`src/rtl/add_chunk_ctrl.sv`:
```
// add_chunk_ctrl: multi-cycle adder that adds W = N*K bit operands one N-bit chunk per cycle.
module add_chunk_ctrl #(
    parameter int N = 4,
    parameter int K = 4,
    localparam int W = N * K,
    localparam int IW = (K > 1) ? $clog2(K) : 1
) (
    input  logic         clk,
    input  logic         rst_n,
    input  logic         in_valid,
    output logic         in_ready,
    input  logic [W-1:0] x,
    input  logic [W-1:0] y,
    input  logic         c_in,
    output logic         out_valid,
    input  logic         out_ready,
    output logic [W-1:0] sum,
    output logic         c_out,
    output logic         busy
);
    typedef enum logic [1:0] {IDLE, RUN, DONE} state_t;
    state_t        state;
    logic [IW-1:0] idx;
    logic          carry;
    logic [W-1:0]  x_reg, y_reg;
    logic [N:0]    chunk;
    assign chunk = {1'b0, x_reg[idx*N +: N]} + {1'b0, y_reg[idx*N +: N]} + {{N{1'b0}}, carry};
    always_ff @(posedge clk or negedge rst_n) begin
        if (!rst_n) begin
            state     <= IDLE;
            idx       <= '0;
            carry     <= 1'b0;
            x_reg     <= '0;
            y_reg     <= '0;
            sum       <= '0;
            c_out     <= 1'b0;
            out_valid <= 1'b0;
            busy      <= 1'b0;
            in_ready  <= 1'b1;
        end else begin
            case (state)
                IDLE: if (in_valid) begin
                    x_reg    <= x;
                    y_reg    <= y;
                    carry    <= c_in;
                    idx      <= '0;
                    in_ready <= 1'b0;
                    busy     <= 1'b1;
                    state    <= RUN;
                end
                RUN: begin
                    sum[idx*N +: N] <= chunk[N-1:0];
                    carry           <= chunk[N];
                    if (idx == IW'(K - 1)) begin
                        c_out     <= chunk[N];
                        busy      <= 1'b0;
                        out_valid <= 1'b1;
                        state     <= DONE;
                    end else begin
                        idx <= idx + IW'(1);
                    end
                end
                DONE: if (out_ready) begin
                    // in_ready rises only after this edge, so no accept can share the handshake cycle
                    out_valid <= 1'b0;
                    in_ready  <= 1'b1;
                    state     <= IDLE;
                end
                default: state <= IDLE;
            endcase
        end
    end
endmodule
```
`config.mk`:
```
export PLATFORM = ihp-sg13g2
export DESIGN_NAME = add_chunk_ctrl
export DESIGN_NICKNAME = d
export VERILOG_FILES = /design/src/rtl/add_chunk_ctrl.sv
export SDC_FILE = /design/constraint.sdc
export NUM_CORES = 1
export LEC_CHECK = 0
export ABC_AREA = 1
export ABC_CLOCK_PERIOD_IN_PS = 1330
export BUFFER_PORTS_ARGS = -buffer_cell sg13g2_buf_1
export CAP_MARGIN = 15
export CORE_ASPECT_RATIO = 0.5
export CORE_MARGIN = 22
export CORE_UTILIZATION = 40
export DETAILED_ROUTE_END_ITERATION = 8
export PLACE_DENSITY = 0.62
export SLEW_MARGIN = 40
export SYNTH_ARGS = -nofsm -noshare
export SYNTH_HDL_FRONTEND = slang
export SYNTH_SLANG_ARGS = --single-unit
```
`constraint.sdc`:
```
create_clock -name clk -period 1.33 [get_ports clk]
set_clock_uncertainty 0.1 [all_clocks]
set_input_delay 0.133 -clock clk [delete_from_list [all_inputs] [get_ports clk]]
set_output_delay 0.133 -clock clk [all_outputs]
set_load 0.02 [all_outputs]
```
==> results of run 1 <==
[worst max path at each step]
stage	endpoint	slack, ns	depth (start not counted)
finish	sum[6]$_DFFE_PN0P_	-0.09	11
global route	sum[3]$_DFFE_PN0P_	-0.23	12
CTS	sum[3]$_DFFE_PN0P_	-0.08	12
detailed placement	sum[11]$_DFFE_PN0P_	-0.13	11
global placement	sum[15]$_DFFE_PN0P_	-0.11	12
floorplan	sum[11]$_DFFE_PN0P_	0.001	12
[what timing repair did]
item | 4_1_cts | 5_1_grt
pin swaps | 6 | 7
setup buffers | 3 | 4
endpoints found under the hold margin | 33 | 0
setup endpoints to repair | 15 | 18
resized for setup | 9 | 3
hold buffers | 33 | 0
[metal layers]
metal,share of wire,up-vias,wire length [µm],GRT usage
Metal4,0.014,0,131,0
Metal3,0.49,26,4630,0.102
Metal2,0.49,914,4650,0.132
Metal1,-,1126,-,-
Metal5,0,-,0,0
[cells in the final DEF, fill, tap and decap left out, types with 5 or more instances in the layout]
cell type	count
a22oi_1	7
buf_16	16
buf_8	5
a21oi_1	18
nand2_1	21
dfrbpq_1	55
buf_2	14
buf_1	87
nor2_2	6
nand3_1	10
inv_1	22
o21ai_1	7
mux2_1	34
nand2_2	8
nor2_1	23
dlygate4sd3_1	33
[layout make-up]
class                   instances  area [µm²]  area share
clock buffers                  17         749       0.111
clock inverters                 7        38.1     0.00563
inverters                      17        99.8      0.0147
multi-input cells             148        1650       0.244
flip-flops and latches         57        2800       0.413
repair buffers                141        1440       0.212
[stage by stage]
stage / setup slack [ns] / std cells / hold WS [ns] / instance area (µm²) / util
2_1_floorplan: 0.00106 / 229 / 0.130 / 4640 / -
3_3_place_gp: -0.109 / 323 / 0.181 / 5330 / 0.488
3_5_place_dp: -0.129 / 323 / 0.183 / 5330 / 0.488
4_1_cts: -0.0778 / 383 / 0.00337 / 6720 / 0.614
5_1_grt: -0.235 / 387 / 0.0408 / 6770 / 0.620
6_report: -0.0916 / 387 / 0.0137 / 6770 / 0.620
[kinds of logic (layout without fill, tap and decap cells)]
logic type,Yosys count,count (layout),share of synthesized area
compound gates,33,33,0.0684
xor+xnor,6,6,0.0188
buf+inv,24,182,0.0442
flops,57,57,0.602
mux,34,34,0.133
simple gates,75,75,0.133
[worst max-delay path, cell delays in order (launching register included)]
cell and delay [ns]:
dfrbpq_2 0.22, nor2_2 0.10, buf_8 0.10, nand2_1 0.05, o21ai_1 0.05, nor2b_1 0.06, inv_1 0.06, nor2_1 0.05
o21ai_1 0.11, buf_1 0.10, xor2_1 0.18, mux2_1 0.13
==> metrics.cfg, run 1 <==
[min_path]
min_from = c_in
hold_depth = 5
hold_path_end = carry$_DFFE_PN0P_
hold_class = in -> reg

[yosys]
syn-cell-area_mm2 = 0.00464
netlist_instances = 229
synth_common_cells = dfrbpq_1, mux2_1, nand2_1
synth_top_area_cell = dfrbpq_1
netlist-cell-type-count = 23
syn_nets = 266
synth_flop_cell = dfrbpq_1
avgSynthCellArea_um2 = 20.2
synth_top_area_frac = 0.602
yosysWarnings = 1
synth-seq-cells = 57
synth_area_leaders = dfrbpq_1, mux2_1, nand2_1, nor2_1, a21oi_1
yosysMostFrequentCell = dfrbpq_1
ys_seq_area_frac = 0.602

[layout]
num_antenna_cells = 0
area_growth_pct = 46.1
fillers = 536
final_layout_size_suffix_gt1_frac = 0.150
fin_nets = 419

[clocking]
cts_num_sinks = 57
cts_root_buf = buf_8
cts_tree = built
cts_buffers = 17
cts_max_path_buffers = 2
clock_latency_ns = 0.29
clkTransAtPathRegs_ns = 0.03
htreeDepth = 4

[global_routing]
grt_pass1_wl_mm = 14.9
grt_max_degree = 17
grt_antenna_before_repair = 0
grt_pass1_vias = 2289
grtUsageTotal = 0.0574
overflow = 0

[floorplanning]
io_pins = 57
tapCellCount = 0
start_util = 0.424
row_count = 19
die_w_um = 196
die_h_um = 120
die_area_mm2 = 0.0236
core_region_area_mm2 = 0.0109

[detailed_routing]
drtIter0Drc = 86
wire_per_inst_um = 24.3
drtAntennaViolNets = 0
viasPerCell = 5.34
route.detailed.drc = 0
vias = 2066
firstDrtPassIters = 4
routed_wl_mm = 9.41

[worst_setup_path]
r2r_cells = 11
crit_required_ns = 1.40
rrSetupSlack_ns = -0.09
start_kind = flip-flop
endpoint_kind = flip-flop
r2r_start = idx[0]$_DFFE_PN0P_
path_max_fanout = 5
setup.worst_path.start = idx[0]$_DFFE_PN0P_
critPathKind = reg -> reg
reg2reg_to = sum[6]$_DFFE_PN0P_
cp.arrival_ns = 1.49

[timing]
finalSetupTns_ns = -0.810
min_period_ns = 1.42
fin_crit_sh = 1.07
tightestPinTransition_ns = 0.301
drv_slew = 0
fmax_mhz = 703
rsz0062_at_grt = true
setup_viol = 10
relSlewSlack = 0.880
drv_fanout = 1
layout_setup_ws_ns = -0.0916
hold_viol = 0

[status]
status = complete, but fails checks
violations = fanout limit, setup timing

[placement]
hpwl_mm = 7.05
globalplace.congestion = 0.526
place.port_buffers = 56

[run]
drv_cap = 0

Power of run 1 is not shown: default switching activity piles up to over one toggle a cycle in this logic, so the estimate is an artifact.
==> inputs of run 2 (changes only) <==
Settings changed: ABC_AREA 1 to 0, BUFFER_PORTS_ARGS -buffer_cell sg13g2_buf_1 to default, DONT_BUFFER_PORTS from default to 1, PLACE_DENSITY 0.62 to 0.56.
==> run 2 against run 1 <==
  * The flow still finishes with violations (fanout limit, setup timing)
  * Routed wire length down 12%
  * Hold slack improved by 0.19 ns
  * Design area fell by 7.4%
  * Count of clock-buffer cells in the layout up 8
  * Maximum frequency shrank 1.4%
  * Register-to-register slack got worse by 0.02 ns
  * Die area rose by 1.1%
  * Area after synthesis increased by 1.5%
  * Via count decreased by 21%
  * Synthesized cell count decreased by 17%
  * Largest cell class unchanged
==> metrics.cfg, run 2 <==
[status]
status = complete, but fails checks
violations = fanout limit, setup timing

[timing]
layout_setup_ws_ns = -0.112
drv_slew = 0
drv_fanout = 2
hold_slack_ns = 0.205
tightestPinTransition_ns = 0.212
min_period_ns = 1.44
relSlewSlack = 0.915
setup_viol = 14
fmax_mhz = 694
fin_crit_sh = 1.08
rsz0062_at_grt = true
hold_viol = 0

[worst_setup_path]
endpoint_kind = flip-flop
cp.arrival_ns = 1.50
setup.worst_path.start = idx[0]$_DFFE_PN0P_
start_kind = flip-flop
r2r_cells = 9
critPathKind = reg -> reg
crit_required_ns = 1.38
r2r_start = idx[0]$_DFFE_PN0P_
path_max_fanout = 6
reg2reg_to = sum[7]$_DFFE_PN0P_
rrSetupSlack_ns = -0.11

[placement]
globalplace.congestion = 0.523
place.port_buffers = 0
hpwl_mm = 6.05

[detailed_routing]
firstDrtPassIters = 3
vias = 1626
routed_wl_mm = 8.28
drtIter0Drc = 52
viasPerCell = 5.85
wire_per_inst_um = 29.8
route.detailed.drc = 0
drtAntennaViolNets = 0

[floorplanning]
die_h_um = 121
row_count = 20
io_pins = 57
die_area_mm2 = 0.0238
core_region_area_mm2 = 0.0116
die_w_um = 197
tapCellCount = 0
start_util = 0.407

[yosys]
synth_common_cells = dfrbpq_1, mux2_1, nor2_1
ys_seq_area_frac = 0.593
netlist-cell-type-count = 21
syn-cell-area_mm2 = 0.00471
yosysWarnings = 1
syn_nets = 228
synth_top_area_cell = dfrbpq_1
netlist_instances = 191
synth_top_area_frac = 0.593
synth_area_leaders = dfrbpq_1, mux2_1, mux4_1, nor2_1, buf_16
synth-seq-cells = 57
synth_flop_cell = dfrbpq_1
avgSynthCellArea_um2 = 24.6
yosysMostFrequentCell = dfrbpq_1

[clocking]
cts_buffers = 17
clkTransAtPathRegs_ns = 0.03
clock_latency_ns = 0.29
cts_num_sinks = 57
cts_tree = built
cts_max_path_buffers = 2
htreeDepth = 4
cts_root_buf = buf_8

[global_routing]
grt_max_degree = 58
overflow = 0
grt_pass1_vias = 1863
grt_antenna_before_repair = 0
grt_pass1_wl_mm = 12.9
grtUsageTotal = 0.0494

[min_path]
hold_path_end = in_ready$_DFFE_PN1P_
hold_depth = 2
min_from = in_ready$_DFFE_PN1P_
hold_class = reg -> reg

[layout]
final_cell_mix = dfrbpq_1, mux2_1, dlygate4sd3_1
area_growth_pct = 33.2
multi_input_area_mm2 = 0.00173
seqCellArea_mm2 = 0.00279
fillers = 599
final_layout_size_suffix_gt1_frac = 0.112
num_antenna_cells = 0
final_common_cell = dfrbpq_1
fin_nets = 302

[run]
drv_cap = 0

==> run 2: cell types whose count changed after synthesis, moves of 5 or more <==
cell / before / now
inv_1: 15 / 6
mux4_1: 0 / 8
nor2_2: 6 / 0
nand2_1: 24 / 12
nand2_2: 5 / 0
nand3_1: 10 / 0
a22oi_1: 7 / 0
mux2_1: 34 / 44
a21oi_1: 18 / 6
nor2_1: 23 / 16
==> run 2: cell families (layout without fill, tap and decap cells) <==
| kind of cell | after synthesis | after routing | synth area share |
|---|---|---|---|
| flip-flops | 57 | 57 | 0.593 |
| AND/OR/NAND/NOR | 39 | 39 | 0.0652 |
| XOR/XNOR | 8 | 8 | 0.0247 |
| multiplexers | 52 | 52 | 0.234 |
| AO/OA/AOI/OAI | 20 | 20 | 0.0424 |
| buffers and inverters | 15 | 102 | 0.0401 |
==> run 2: cell type report <==
cell class | count | share of cell area
sequential | 57 | 0.446
multi-input combinational | 119 | 0.276
timing repair buffer | 64 | 0.139
clock buffer | 25 | 0.129
clock inverter | 7 | 0.00608
inverter | 6 | 0.00521
==> run 2: what timing repair did <==
item                                    CTS  global route
endpoints found under the setup margin   14            18
hold buffers                             35             2
pin swaps                                 7             3
endpoints found under the hold margin    95            57
gates resized for setup                   1             1
setup buffers                             1             2
cloned                                    0             0
==> run 2: per-stage QoR <==
stage	setup WS [ns]	utilization	std cells	TNS, ns	cell area (µm²)
after global routing	-0.191	0.542	278	-2.36	6270
final	-0.112	0.542	278	-1.12	6270
after global placement	-0.0748	0.411	206	-0.598	4760
after floorplan	0.0171	-	191	0	4710
after CTS	-0.121	0.534	274	-1.28	6190
after detailed placement	-0.141	0.411	206	-1.17	4760
==> run 2: worst max-delay path by stage <==
stage	end	slack (ns)	cells after the start
detailed placement	sum[15]$_DFFE_PN0P_	-0.14	7
global route	sum[7]$_DFFE_PN0P_	-0.19	9
global placement	sum[15]$_DFFE_PN0P_	-0.07	7
floorplan	sum[7]$_DFFE_PN0P_	0.02	8
CTS	sum[15]$_DFFE_PN0P_	-0.12	8
finish	sum[7]$_DFFE_PN0P_	-0.11	9
==> run 2: worst max-delay path, stage by stage (launching register included) <==
cell      delay (ns)
dfrbpq_2        0.25
buf_2           0.11
mux4_1          0.25
buf_1           0.09
nor3_1          0.09
or2_1           0.09
a221oi_1        0.04
xnor2_1         0.11
buf_2           0.10
o21ai_1         0.08
==> run 2: metal layers <==
metal | track usage | wire [µm] | vias to the layer above
Metal1 | - | - | 884
Metal4 | 0 | 41 | 0
Metal2 | 0.117 | 4200 | 734
Metal5 | 0 | 0 | -
Metal3 | 0.0846 | 4040 | 8
Power of run 2 is left out for the same reason.
==> inputs of run 3 (changes only) <==
Settings changed: SKIP_CTS_REPAIR_TIMING from default to 1.
==> run 3 against run 2 <==
  * The flow still finishes with violations (fanout limit, setup timing)
  * Via count is 0.92% higher
  * Die area stayed put
  * Sequential share of layout area is 0.15 points lower
  * Routed wire length is 1.1% higher
  * Core utilization is 0.19 points higher
  * Design area is 0.35% higher
  * Worst setup slack worse by 0.077 ns
  * Flip-flop and latch count stayed put
  * Global-route usage hardly changed
  * Critical path depth is 2 lower
  * Maximum frequency is 5.0% lower
  * Critical endpoint is now sum[14]$_DFFE_PN0P_
  * Highest routed layer unchanged
==> metrics.cfg, run 3 (synthesis gave the netlist of run 2 again) <==
[clocking]
cts_max_path_buffers = 2
clock_latency_ns = 0.29
htreeDepth = 4
clkTransAtPathRegs_ns = 0.03
cts_tree = built
cts_root_buf = buf_8
cts_buffers = 17
cts_num_sinks = 57

[global_routing]
grt_pass1_vias = 1671
overflow = 0
grt_antenna_before_repair = 0
grtUsageTotal = 0.0491
grt_pass1_wl_mm = 12.3
grt_max_degree = 58

[worst_setup_path]
critPathKind = reg -> reg
cp.arrival_ns = 1.58
path_max_fanout = 6
crit_required_ns = 1.39
endpoint_kind = flip-flop
start_kind = flip-flop

[layout]
num_antenna_cells = 0
seqCellArea_mm2 = 0.00279
multi_input_area_mm2 = 0.00173
fillers = 585
final_common_cell = dfrbpq_1
final_layout_size_suffix_gt1_frac = 0.114
final_cell_mix = dfrbpq_1, mux2_1, dlygate4sd3_1
fin_nets = 304
area_growth_pct = 33.7

[detailed_routing]
routed_wl_mm = 8.38
firstDrtPassIters = 4
vias = 1641
drtIter0Drc = 47
drtAntennaViolNets = 0
viasPerCell = 5.86
route.detailed.drc = 0
wire_per_inst_um = 29.9

[status]
status = complete, but fails checks
violations = fanout limit, setup timing

[timing]
finalSetupTns_ns = -2.03
drv_fanout = 2
fmax_mhz = 659
hold_viol = 0
drv_slew = 0
layout_setup_ws_ns = -0.188
min_period_ns = 1.52
rsz0062_at_grt = true
setup_viol = 14
relSlewSlack = 0.915
tightestPinTransition_ns = 0.213
fin_crit_sh = 1.14

[placement]
hpwl_mm = 6.05
globalplace.congestion = 0.523
place.port_buffers = 0

[floorplanning]
die_area_mm2 = 0.0238
io_pins = 57
core_region_area_mm2 = 0.0116
tapCellCount = 0
die_h_um = 121
start_util = 0.407
row_count = 20
die_w_um = 197

[run]
drv_cap = 0

[min_path]
hold_class = reg -> reg

[run 3: cell count changes in the layout (fill, tap and decap cells not counted)]
cell    change
buf_1       +2
and2_2      +1
buf_2       -1
buf_4       +1
and2_1      -1
[run 3: final timing paths]
kind / startpoint / slack (ns) / to / depth (start not counted)
min: in_ready$_DFFE_PN1P_ / 0.21 / in_ready$_DFFE_PN1P_ / 2
max: idx[0]$_DFFE_PN0P_ / -0.19 / sum[14]$_DFFE_PN0P_ / 7
min in group asynchronous: rst_n / 0.43 / sum[9]$_DFFE_PN0P_ / 2
max in group asynchronous: rst_n / 0.66 / y_reg[5]$_DFFE_PN0P_ / 2
max reg2reg: idx[0]$_DFFE_PN0P_ / -0.19 / sum[14]$_DFFE_PN0P_ / 7
min reg2reg: in_ready$_DFFE_PN1P_ / 0.21 / in_ready$_DFFE_PN1P_ / 2
[run 3: worst max-delay path: stages, from the launching register on]
cell and delay (ns):
dfrbpq_2 0.22, buf_2 0.10, mux4_1 0.24, o21ai_1 0.15, a21o_1 0.16, nand2b_1 0.09
xnor2_1 0.19, mux2_1 0.15
[run 3: through the flow]
stage	hold WS [ns]	worst slack (ns)	cell area (µm²)	utilization	cells
after floorplan	0.114	0.0171	4710	-	191
after global placement	0.118	-0.0748	4760	0.411	206
after detailed placement	0.131	-0.141	4760	0.411	206
after CTS	-0.188	-0.144	5610	0.484	238
after global routing	0.216	-0.249	6290	0.543	280
final	0.207	-0.188	6290	0.543	280
[run 3: layout make-up]
class	instances	share of cell area
clock buffers	25	0.128
multi-input cells	119	0.275
repair buffers	66	0.141
inverters	6	0.00519
clock inverters	7	0.00606
flip-flops and latches	57	0.444
[run 3: metal layers]
layer   wire (µm)  vias to the layer above  track usage
Metal1          -                      892            -
Metal2       4300                      739        0.118
Metal3       4050                       10       0.0826
Metal4         26                        0            0
Metal5          0                        -            0
Power of run 3 is left out for the same reason.
